$ cat config.mk
export PLATFORM = ihp-sg13g2
export DESIGN_NAME = gate_rr_arbiter
export DESIGN_NICKNAME = d
export VERILOG_FILES = /design/src/rtl/gate_rr_arbiter.sv
export SDC_FILE = /design/constraint.sdc
export NUM_CORES = 1
export LEC_CHECK = 0
export BUFFER_PORTS_ARGS = -buffer_cell sg13g2_buf_2
export CAP_MARGIN = 15
export CORE_MARGIN = 22
export CORE_UTILIZATION = 48
export DETAILED_ROUTE_END_ITERATION = 16
export PLACE_DENSITY = 0.78
export SLEW_MARGIN = 25
export SYNTH_ARGS = -nofsm -noshare
export SYNTH_HDL_FRONTEND = slang
export SYNTH_HIERARCHICAL = 1
export SYNTH_SLANG_ARGS = --single-unit
$ cat constraint.sdc
create_clock -name clk -period 2 [get_ports clk]
set_clock_uncertainty 0.1 [all_clocks]
set_input_delay 0.5 -clock clk [delete_from_list [all_inputs] [get_ports clk]]
set_output_delay 0.5 -clock clk [all_outputs]
set_load 0.005 [all_outputs]
$ cat src/rtl/gate_rr_arbiter.sv
// Round-robin arbiter that shares one selectable N-input gate among M requesters
// and returns each result through a single registered, ID-tagged response slot.
module gate_rr_arbiter #(
  parameter int unsigned N = 2,
  parameter int unsigned M = 4,
  localparam int unsigned IDW = $clog2(M)
) (
  input  logic             clk,
  input  logic             rst,
  input  logic [M-1:0]     req_valid,
  input  logic [M*N-1:0]   req_data,
  input  logic [2*M-1:0]   req_select,
  output logic [M-1:0]     req_ready,
  output logic             rsp_valid,
  input  logic             rsp_ready,
  output logic             rsp_out,
  output logic [IDW-1:0]   rsp_id,
  output logic [15:0]      grant_cnt
);

  localparam int unsigned CNT_W = 16;

  logic [IDW-1:0]   ptr_q, ptr_d;
  logic             rsp_valid_q, rsp_valid_d;
  logic             rsp_out_q, rsp_out_d;
  logic [IDW-1:0]   rsp_id_q, rsp_id_d;
  logic [CNT_W-1:0] grant_cnt_q, grant_cnt_d;

  logic             accept_c;
  logic             grant_any_c;
  logic [IDW-1:0]   grant_idx_c;
  logic [M-1:0]     grant_c;
  logic             transfer_c;
  logic [N-1:0]     gate_data_c;
  logic [1:0]       gate_sel_c;
  logic             gate_y_c;

  // Rotating priority scan: first valid requester starting at ptr, wrapping.
  always_comb begin
    grant_any_c = 1'b0;
    grant_idx_c = '0;
    grant_c     = '0;
    for (int unsigned k = 0; k < M; k++) begin
      logic [IDW-1:0] idx;
      idx = IDW'((32'(ptr_q) + k) % M);
      if (!grant_any_c && req_valid[idx]) begin
        grant_any_c = 1'b1;
        grant_idx_c = idx;
      end
    end
    if (grant_any_c) begin
      grant_c[grant_idx_c] = 1'b1;
    end
  end

  // Handshake: slot free or draining this cycle lets the winner through.
  always_comb begin
    accept_c    = !rsp_valid_q || rsp_ready;
    req_ready   = accept_c ? grant_c : '0;
    transfer_c  = accept_c && grant_any_c;
    gate_data_c = req_data[32'(grant_idx_c)*N +: N];
    gate_sel_c  = req_select[32'(grant_idx_c)*2 +: 2];
  end

  N_Any_Gate #(.N(N)) u_gate (
    .a   (gate_data_c),
    .sel (gate_sel_c),
    .y   (gate_y_c)
  );

  // Next-state: load on transfer, drop valid on a pure drain, otherwise hold.
  always_comb begin
    ptr_d       = ptr_q;
    rsp_valid_d = rsp_valid_q;
    rsp_out_d   = rsp_out_q;
    rsp_id_d    = rsp_id_q;
    grant_cnt_d = grant_cnt_q;
    if (transfer_c) begin
      rsp_valid_d = 1'b1;
      rsp_out_d   = gate_y_c;
      rsp_id_d    = grant_idx_c;
      ptr_d       = IDW'((32'(grant_idx_c) + 32'd1) % M);
      if (grant_cnt_q != {CNT_W{1'b1}}) begin
        grant_cnt_d = grant_cnt_q + CNT_W'(1);
      end
    end else if (rsp_valid_q && rsp_ready) begin
      rsp_valid_d = 1'b0;
    end
  end

  // State registers with synchronous reset.
  always_ff @(posedge clk) begin
    if (rst) begin
      ptr_q       <= '0;
      rsp_valid_q <= 1'b0;
      rsp_out_q   <= 1'b0;
      rsp_id_q    <= '0;
      grant_cnt_q <= '0;
    end else begin
      ptr_q       <= ptr_d;
      rsp_valid_q <= rsp_valid_d;
      rsp_out_q   <= rsp_out_d;
      rsp_id_q    <= rsp_id_d;
      grant_cnt_q <= grant_cnt_d;
    end
  end

  assign rsp_valid = rsp_valid_q;
  assign rsp_out   = rsp_out_q;
  assign rsp_id    = rsp_id_q;
  assign grant_cnt = grant_cnt_q;

endmodule

// Selectable N-input reduction gate: 00 AND, 01 XOR, 10 XNOR, 11 OR.
module N_Any_Gate #(
  parameter int unsigned N = 2
) (
  input  logic [N-1:0] a,
  input  logic [1:0]   sel,
  output logic         y
);

  // Reduction chosen by sel.
  always_comb begin
    y = 1'b0;
    case (sel)
      2'b00:   y = &a;
      2'b01:   y = ^a;
      2'b10:   y = ~^a;
      default: y = |a;
    endcase
  end

endmodule

Word level (Yosys, flattened, before mapping)
Cells that the tools add are included.
{ "totals": {"regBits": 22, "latchBits": 0, "ram_bits": 0, "mem_bits_ro": 0, "input_bits": 23, "output_inout_bits": 24, "memories": 0} }
{ "op_classes": {"addsub": 5, "multipliers": 0, "div_mod_pow": 0, "n_lt_le_gt_ge": 6, "eq_ne": 3, "n_shift": 2, "muxes": 23, "n_bitwise": 0, "n_reduce_logical": 18} }
{ "ops": {"columns": ["op", "n"], "rows": [
  ["adder 16 x 1 -> 16 bit, second input constant", 1],
  ["inequality test 16 bit, second input constant", 1],
  ["variable part select 8 x 4 -> 2 bit", 2],
  ["less-than comparator 2 x 3 -> 1 bit, second input constant", 5],
  ["2-to-1 mux 1 bit", 11],
  ["binary-select mux 1 bit (select 2 bit)", 4],
  ["2-to-1 mux 2 bit", 4],
  ["2-to-1 mux 4 bit", 2],
  ["logical AND 1 bit", 6],
  ["adder 2 x 1 -> 2 bit, second input constant", 2],
  ["adder 2 bit, second input constant", 2],
  ["logical NOT 1 bit", 4],
  ["AND reduction 2 bit", 2],
  ["case mux 1 bit (3 select lines)", 1],
  ["demux 1 bit (select 2 bit)", 1],
  ["equality test 2 x 1 -> 1 bit, second input constant", 1],
  ["equality test 2 bit, second input constant", 1],
  ["greater-or-equal comparator 2 x 1 -> 1 bit, second input constant", 1],
  ["logical NOT 2 bit", 1],
  ["nonzero test 2 bit", 1],
  ["OR reduction 2 bit", 1],
  ["XNOR reduction 2 bit", 1],
  ["parity 2 bit", 1],
  ["logical OR 1 bit", 1]
]} }

Logic depth before layout (Yosys ltp)
Gate-level depths: netlist of the first run.
{ "depth": {"word_depth": 18, "depth_mapped": 10, "depth_no_buf": 9} }

Cells and area by module
The synthesis of the first run kept the hierarchy.
{ "modules_own_cells": {"columns": ["mod", "n_inst", "cells_per_inst", "area_per_inst_um2"], "rows": [
  ["gate_rr_arbiter", 1, 163, 2523.8],
  ["N_Any_Gate", 1, 7, 72.6]
]} }

Worst setup path after synthesis of the first run
No wires, ideal clock.
{ "synth_path": {"path_type": "input-to-reg", "startpoint": "input port req_valid[0]", "endpoint": "register rsp_out_q, in the netlist rsp_out", "setup_time_ns": 0.126, "t_arrival_ns": 1.563, "t_required_ns": 1.774, "path_slack_ns": 0.211, "cell_stages": 10, "n_path_buf": 1, "cell_sequence": "nand2b_1 > a21oi_1 > or3_1 > buf_1 > mux4_1 > nand2b_1 > o21ai_1 > mux2_1 > nand2_1 > a21oi_1"} }
{ "synth_via": {"elab_chain_cells": 15, "elab_cells_between_ends": 33, "cone_classes": "eq/ne (2); shift (2); mux (17); reduce/logical (12)"} }
{ "synth_lines": {"columns": ["item", "line", "rtl"], "rows": [
  ["start, declared", "10", "input logic [M-1:0] req_valid,"],
  ["binary-select mux 1 bit (select 2 bit)", "46", "if (!grant_any_c && req_valid[idx]) begin"],
  ["2-to-1 mux 1 bit (not written as such)", "46", null],
  ["2-to-1 mux 1 bit", "46", null],
  ["logical NOT 1 bit", "46", null],
  ["logical AND 1 bit", "46", null],
  ["2-to-1 mux 1 bit", "46", null],
  ["logical NOT 1 bit", "46", null],
  ["logical AND 1 bit", "46", null],
  ["2-to-1 mux 1 bit", "46", null],
  ["logical NOT 1 bit", "46", null],
  ["logical AND 1 bit", "46", null],
  ["2-to-1 mux 2 bit (*)", "46", null],
  ["variable part select 8 x 4 -> 2 bit (*)", "61", "gate_data_c = req_data[32'(grant_idx_c)*N +: N];"],
  ["named net gate_data_c[1]", "34", "logic [N-1:0] gate_data_c;"],
  ["OR reduction 2 bit, or another cell as far along", "131", "default: y = |a;"],
  ["case mux 1 bit (3 select lines) (*)", "127", "case (sel)"],
  ["named net gate_y_c", "36", "logic gate_y_c;"],
  ["end signal, assigned", "102", "rsp_out_q <= rsp_out_d;"],
  ["end, declared", "25", "logic rsp_out_q, rsp_out_d;"]
]} }
Mark *: on every way through the listed nets, which the timed path passes. The rest lies on a longest branch. The select of a mux whose other input is x is not followed.
A chain may end at the register's enable or synchronous reset.

Final worst setup path of the first run
{ "layout_path": {"startpoint": "input port req_valid[0]", "endpoint": "output port req_ready[3]"} }
{ "layout_via": {"elab_chain_cells": 18, "elab_cells_between_ends": 29, "cone_classes": "order compare (2); mux (20); reduce/logical (7)"} }
{ "layout_lines": {"columns": ["item", "line", "rtl"], "rows": [
  ["binary-select mux 1 bit (select 2 bit)", "46", null],
  ["2-to-1 mux 1 bit (not written as such)", "46", null],
  ["2-to-1 mux 1 bit", "46", null],
  ["logical NOT 1 bit", "46", null],
  ["logical AND 1 bit", "46", null],
  ["2-to-1 mux 1 bit", "46", null],
  ["logical NOT 1 bit", "46", null],
  ["logical AND 1 bit", "46", null],
  ["[... 2 more ...]", null, null],
  ["logical AND 1 bit", "46", null],
  ["2-to-1 mux 2 bit", "46", null],
  ["less-than comparator 2 x 3 -> 1 bit (not written as such) / greater-or-equal comparator 2 x 1 -> 1 bit (equally long branches)", "52", "grant_c[grant_idx_c] = 1'b1;"],
  ["logical AND 1 bit (not written as such)", "52", null],
  ["2-to-1 mux 1 bit (not written as such)", "52", null],
  ["demux 1 bit (select 2 bit)", "52", null],
  ["2-to-1 mux 4 bit (*)", "51", "if (grant_any_c) begin"],
  ["2-to-1 mux 4 bit (*)", "59", "req_ready = accept_c ? grant_c : '0;"],
  ["end, declared", "13", "output logic [M-1:0] req_ready,"]
]} }
Every way passes the cells marked *; elsewhere a longest branch is shown, timed or not. The select of a mux whose other input is x is not followed.

==> flow_metrics.tcl, run 1 <==
set metrics [dict create \
    status "finished clean" \
    metal4WireLength_microns 48 \
    synth_comb_area_leader "simple AND/OR/NAND/NOR gates" \
    hold_class "reg2reg" \
    routedWlPerCell_microns 21.0 \
    clkSinkCount 22 \
    cts_buffers 5 \
    grt_max_degree 9 \
    antenna_found_initial 0 \
    overflow 0 \
    synth-xor-area-share_pct 0 \
    clk_pin_slew_ns 0.04 \
    synthMuxAreaShare_pct 11.5 \
    cts-root-buf "buf_4" \
    cp_num_cells 6 \
    drtIter0Drc 51 \
    synth_area_sq_um 2600 \
    drv_cap 0 \
    htree_levels 2 \
    yosys.cell_types.count 28 \
    postCtsSetupBuffers 0 \
    gp_congestion 0.493 \
    grt_pass1_vias 1322 \
    fin_total_pwr_mw 0.977 \
    final_cell_mix "46 x buf_2, 22 x dfrbpq_1, 22 x tiehi" \
    dpl_worst_slack_ns 0.0870 \
    worstMarginPinSlew_ns 0.367 \
    rows 19 \
    cp_max_fo 5 \
    ys_seq_elements 22 \
    synth_compound_area_share_pct 10.3 \
    die_y_microns 118 \
    end_kind "primary output" \
    ctsResizeCount 0 \
    path_cells "buf_2, nor2b_1, a221oi_1, nand3_1, nor2_1, buf_2" \
    io_pins 47 \
    antenna-diode-count 0 \
    crit_top_cell "buf_2" \
    cts_tree "done" \
    seq_area_frac_synth_pct 41.5 \
    slowest_stage "nand3_1" \
    drive_gt1_share_pct 22.2 \
    crit_family "simple AND/OR/NAND/NOR gates" \
    cts_buffer_depth 2 \
    r2r_cells 9 \
    dr.pass1.iters 4 \
    die_x_microns 118 \
    pwr-share-clk_pct 19.6 \
    power_frac_seq_pct 64.2 \
    rsz0062_at_grt "no" \
    worstPathArrival_ns 1.25 \
    routed_wl_mm 5.11 \
    start_kind "input port" \
    r2r-start "ptr_q[1]" \
    syn2layout_area_growth_pct 24.8 \
    ant_nets 0 \
    drv_fanout 0 \
    fin_crit_sh_pct 92.3 \
    die-area_sq_um 13800 \
    yosys_warnings 4 \
    via_per_inst 5.40 \
    grt_first_pass_wirelength_mm 8.00 \
    crit_start "req_valid[0]" \
    crit_path_end "req_ready[3]" \
    fin_hold_ws_ns 0.198 \
    rr_endpoint "rsp_out" \
    p_per_area_nw_per_um2 301 \
    slew_headroom_pct 85.4 \
    p_leak_nw 140 \
    final_hold_viol_count 0 \
    power_switching_mw 0.180 \
    taps 0 \
    critical_path_class "in2out" \
    ir_worst_vdd_mv 4.69 \
    crit_required_ns 1.40 \
    path_buf_inv 2 \
    postSynthCellCount 170 \
    reg2reg_slack_ns 0.40 \
    drt-metal2-wl_mm 3.17 \
    p_sw_share_pct 18.4 \
    slowest_delay_ns 0.21 \
    setup_slack_ns 0.153 \
    syn_area_per_cell_sq_um 15.3 \
    final-setup-viol-count 0 \
    nets 266 \
    core_sq_um 5270 \
    grtUsageTotal_pct 5.20 \
    slew_violations 0 \
    vias 1312 \
    metal3_length_mm 1.89 \
    synth-simple-area-share_pct 31.3 \
    start_util_pct 49.2 \
    finalSetupTns_ns 0 \
    ctsHoldBuffers 0 \
    io_buffer_count 46 \
    final_common_cell "buf_2" \
    place_hpwl_mm 4.21 \
    p_comb_share_pct 16.2 \
    max_freq_ghz 0.542 \
    internal-power_mw 0.797 \
    clk_latency_ns 0.19 \
    min_period_ns 1.85 \
    fillers 296 \
    drc 0 \
]
[how the worst min path moves through the flow]
stage                   start         to  slack [ns]  depth (start not counted)
finish              rsp_id[0]  rsp_id[0]        0.20                          2
global route        rsp_id[0]  rsp_id[0]        0.22                          2
CTS                 rsp_id[0]  rsp_id[0]        0.20                          2
detailed placement  rsp_id[0]  rsp_id[0]        0.19                          2
global placement    rsp_id[0]  rsp_id[0]        0.19                          2
floorplan           rsp_id[0]  rsp_id[0]        0.19                          2
[metrics by stage]
| step | instance area (sq um) | util, % | cells |
|---|---|---|---|
| global placement | 3160 | 59.9 | 236 |
| global route | 3240 | 61.4 | 243 |
| floorplan | 2750 | - | 191 |
| detailed placement | 3160 | 59.9 | 236 |
| CTS | 3240 | 61.4 | 243 |
| finish | 3240 | 61.4 | 243 |
[power groups by stage]
| stage | Clock, mW | Combinational (mW) | Sequential, mW |
|---|---|---|---|
| 2_1_floorplan | 0 | 0.107 | 0.633 |
| 3_5_place_dp | 0 | 0.158 | 0.634 |
| 3_3_place_gp | 0 | 0.156 | 0.634 |
| 5_1_grt | 0.217 | 0.175 | 0.628 |
| 6_report | 0.192 | 0.158 | 0.627 |
| 4_1_cts | 0.202 | 0.159 | 0.627 |
[flip-flops by register name, indices dropped and copies added (netlist names)]
| name | flops |
|---|---|
| rsp_valid | 1 |
| rsp_out | 1 |
| rsp_id | 2 |
| ptr_q | 2 |
| grant_cnt | 16 |
[area by class of cell]
class,instances,area [sq um],share of cell area [%]
Clock buffer,5,72.6,2.24
Clock inverter,2,10.9,0.336
Inverter,11,59.9,1.85
Multi-Input combinational cell,126,1380,42.5
Sequential cell,22,1080,33.3
Tie cell,22,160,4.93
Timing Repair Buffer,55,483,14.9
[layer usage]
| layer | share of wire (%) | track usage [%] | vias up |
|---|---|---|---|
| Metal1 | - | - | 747 |
| Metal2 | 62 | 14.9 | 556 |
| Metal3 | 37 | 6.93 | 9 |
| Metal4 | 0.94 | 0 | 0 |
| Metal5 | 0 | 0 | - |
[kinds of logic (layout without fill, tap and decap cells)]
logic type             count (synthesis)  after routing
AOI/OAI and AO/OA                     28             28
and+or+nand+nor                       86             86
other                                  1             22
muxes                                 12             12
buffers and inverters                 21             73
DFF                                   22             22
[synthesized netlist by cell type, drive strengths merged]
cell type | count | area, sq um
a21oi | 17 | 154
mux4 | 4 | 152
a221oi | 2 | 29.0
or2 | 1 | 9.07
tiehi | 1 | 7.26
buf | 10 | 74.4
nand2b | 4 | 36.3
and2 | 6 | 54.4
nor2b | 11 | 103
and4 | 2 | 29.0
or4 | 2 | 29.0
o21ai | 8 | 72.6
nand4 | 6 | 65.3
inv | 11 | 59.9
nor3 | 11 | 99.8
nor2 | 18 | 131
or3 | 3 | 39.9
and3 | 3 | 38.1
dfrbpq | 22 | 1080
nand2 | 10 | 72.6
mux2 | 8 | 145
nand3 | 2 | 18.1
nor4 | 7 | 87.1
a22oi | 1 | 10.8
[worst min-delay path, delay by kind of cell, from the launching register on]
kind,cells,cell delay [ns]
DFF,1,0.18
and+or+nand+nor,1,0.04
AOI/OAI and AO/OA,1,0.05
(Power assumes the default switching activity.)
==> inputs of run 2 (changes only) <==
- CORE_UTILIZATION: 48 -> 46
- PLACE_DENSITY: 0.78 -> 0.8
- SYNTH_HIERARCHICAL: 1 -> default
- clock period: 2 -> 1.65 ns (I/O delays scaled with it)
==> run 2 against run 1 <==
Effect of this change:
- via count fell by 2.9%
- clock power rose by 22%
- synthesized area fell by 12%
- core utilization rose by 6.2 points
- combinational power rose by 72%
- sequential share of layout area rose by 0.17 points
- final cell count fell by 4.9%
- largest power group unchanged
- synthesized cell count fell by 19%
- non-clock buffer count rose by 14
==> flow_metrics.tcl, run 2 <==
set metrics [dict create \
    final_hold_viol_count 0 \
    synth-simple-area-share_pct 28.4 \
    rows 18 \
    status "finished clean" \
    worstPathArrival_ns 1.13 \
    die_y_microns 114 \
    power_switching_mw 0.255 \
    p_comb_share_pct 21.3 \
    synth-xor-area-share_pct 7.63 \
    fin_hold_ws_ns 0.206 \
    fin_crit_sh_pct 99.6 \
    die_x_microns 114 \
    min_period_ns 1.64 \
    seq_area_frac_synth_pct 47.2 \
    clk_latency_ns 0.19 \
    antenna_found_initial 0 \
    largest_reg_flops 16 \
    fillers 249 \
    crit_required_ns 1.14 \
    slew_headroom_pct 90.7 \
    cts-root-buf "buf_4" \
    ys_seq_elements 22 \
    final_common_cell "buf_2" \
    io_buffer_count 46 \
    max_freq_ghz 0.609 \
    yosys.cell_types.count 27 \
    hold_class "reg2reg" \
    nets 254 \
    reg2reg_slack_ns 0.08 \
    finalSetupTns_ns 0 \
    p_sw_share_pct 20.0 \
    cts_buffer_depth 2 \
    synth_largest_area_cell "dfrbpq_1" \
    final_cell_mix "45 x buf_2, 22 x dfrbpq_1, 22 x tiehi" \
    syn_area_per_cell_sq_um 16.7 \
    synth_area_sq_um 2280 \
    ys_top_cells_by_count "23 x nor2_1, 22 x dfrbpq_1, 11 x nand2_1" \
    drive_gt1_share_pct 29.0 \
    synth_ff_type "dfrbpq_1" \
    final-setup-viol-count 0 \
    drv_cap 0 \
    grt_pass1_vias 1269 \
    overflow 0 \
    cts_tree "done" \
    critical_path_class "in2out" \
    drv_fanout 0 \
    drc 0 \
    syn2layout_area_growth_pct 41.1 \
    taps 0 \
    die-area_sq_um 13100 \
    final_cell_area_sq_um 3220 \
    ir_worst_vdd_mv 2.76 \
    grtUsageTotal_pct 5.86 \
    rsz0062_at_grt "yes" \
    fin_total_pwr_mw 1.27 \
    io_pins 47 \
    cts_buffers 5 \
    drtIter0Drc 70 \
    pwr-share-clk_pct 18.4 \
    start_kind "input port" \
    gp_congestion 0.537 \
    postSynthCellCount 137 \
    slew_violations 0 \
    utilization_pct 67.6 \
    end_kind "primary output" \
    routedWlPerCell_microns 23.7 \
    dr.pass1.iters 4 \
    yosysTopAreaCellShare_pct 47.2 \
    yosysMostFrequentCell "nor2_1" \
    antenna-diode-count 0 \
    place_hpwl_mm 4.55 \
    synthMuxAreaShare_pct 6.67 \
    start_util_pct 47.9 \
    internal-power_mw 1.02 \
    grt_max_degree 9 \
    vias 1274 \
    synth.area.top_cells "dfrbpq_1 47%, nor2_1 7.3%, mux4_1 6.7%" \
    clkSinkCount 22 \
    p_leak_nw 114 \
    via_per_inst 5.52 \
    synth_compound_area_share_pct 7.54 \
    power_frac_seq_pct 60.3 \
    clk_pin_slew_ns 0.05 \
    core_sq_um 4770 \
    yosys_warnings 1 \
    htree_levels 2 \
    p_per_area_nw_per_um2 395 \
    ant_nets 0 \
    synth_comb_area_leader "simple AND/OR/NAND/NOR gates" \
    routed_wl_mm 5.47 \
    grt_first_pass_wirelength_mm 8.13 \
    worstMarginPinSlew_ns 0.232 \
    place_area_sq_um 2960 \
    cp_max_fo 5 \
]
run 2: logic make-up (layout without fill, tap and decap cells):
family	Yosys count	in the layout
buf+inv	8	81
xor+xnor	12	12
other cells	1	22
flops	22	22
simple gates	74	74
mux	4	4
compound gates	16	16
run 2: worst max-delay path, stage by stage:
cell,delay [ns]
buf_8,0.06
nor2b_2,0.08
or3_1,0.15
a21oi_2,0.16
nand2_2,0.11
nor2_2,0.07
buf_2,0.09
run 2: power by group through the flow:
stage	registers, mW	clock network [mW]	logic, mW
CTS	0.768	0.240	0.232
global placement	0.775	0	0.217
global route	0.770	0.259	0.293
finish	0.769	0.234	0.271
floorplan	0.774	0	0.138
detailed placement	0.778	0	0.225
run 2: layout make-up:
type	count	area [sq um]	share of cell area [%]
multi-input combinational	106	1190	36.9
sequential	22	1080	33.4
timing repair buffer	69	686	21.3
tie	22	160	4.95
clock buffer	5	72.6	2.25
inverter	5	27.2	0.844
clock inverter	2	10.9	0.338
run 2: metal layers:
layer   wire length (microns)  GRT usage, %  part of all wire (%)
Metal2                   2730          14.3                    50
Metal3                   2580          9.62                    47
Metal4                    153         0.114                   2.8
Metal5                      0             0                     0
run 2: worst paths after layout:
path	endpoint	from	cells after the start
setup / recovery	req_ready[1]	req_valid[2]	7
hold / removal	rsp_id[0]	rsp_id[0]	2
setup reg to reg	rsp_out	ptr_q[1]	8
hold reg to reg	rsp_id[0]	rsp_id[0]	2
run 2: metrics by stage:
| stage | worst slack [ns] | cells |
|---|---|---|
| after detailed placement | -0.142 | 218 |
| after floorplan | 0.0163 | 158 |
| after CTS | 0.00556 | 228 |
| after global routing | -0.0570 | 231 |
| after global placement | -0.0430 | 218 |
| final | 0.00688 | 231 |
run 2: what timing repair did:
action                     4_1_cts  5_1_grt
pin swaps                        1        7
gates resized for setup          1       15
setup buffers                    3        3
setup endpoints to repair        3        5
hold buffers                     0        0
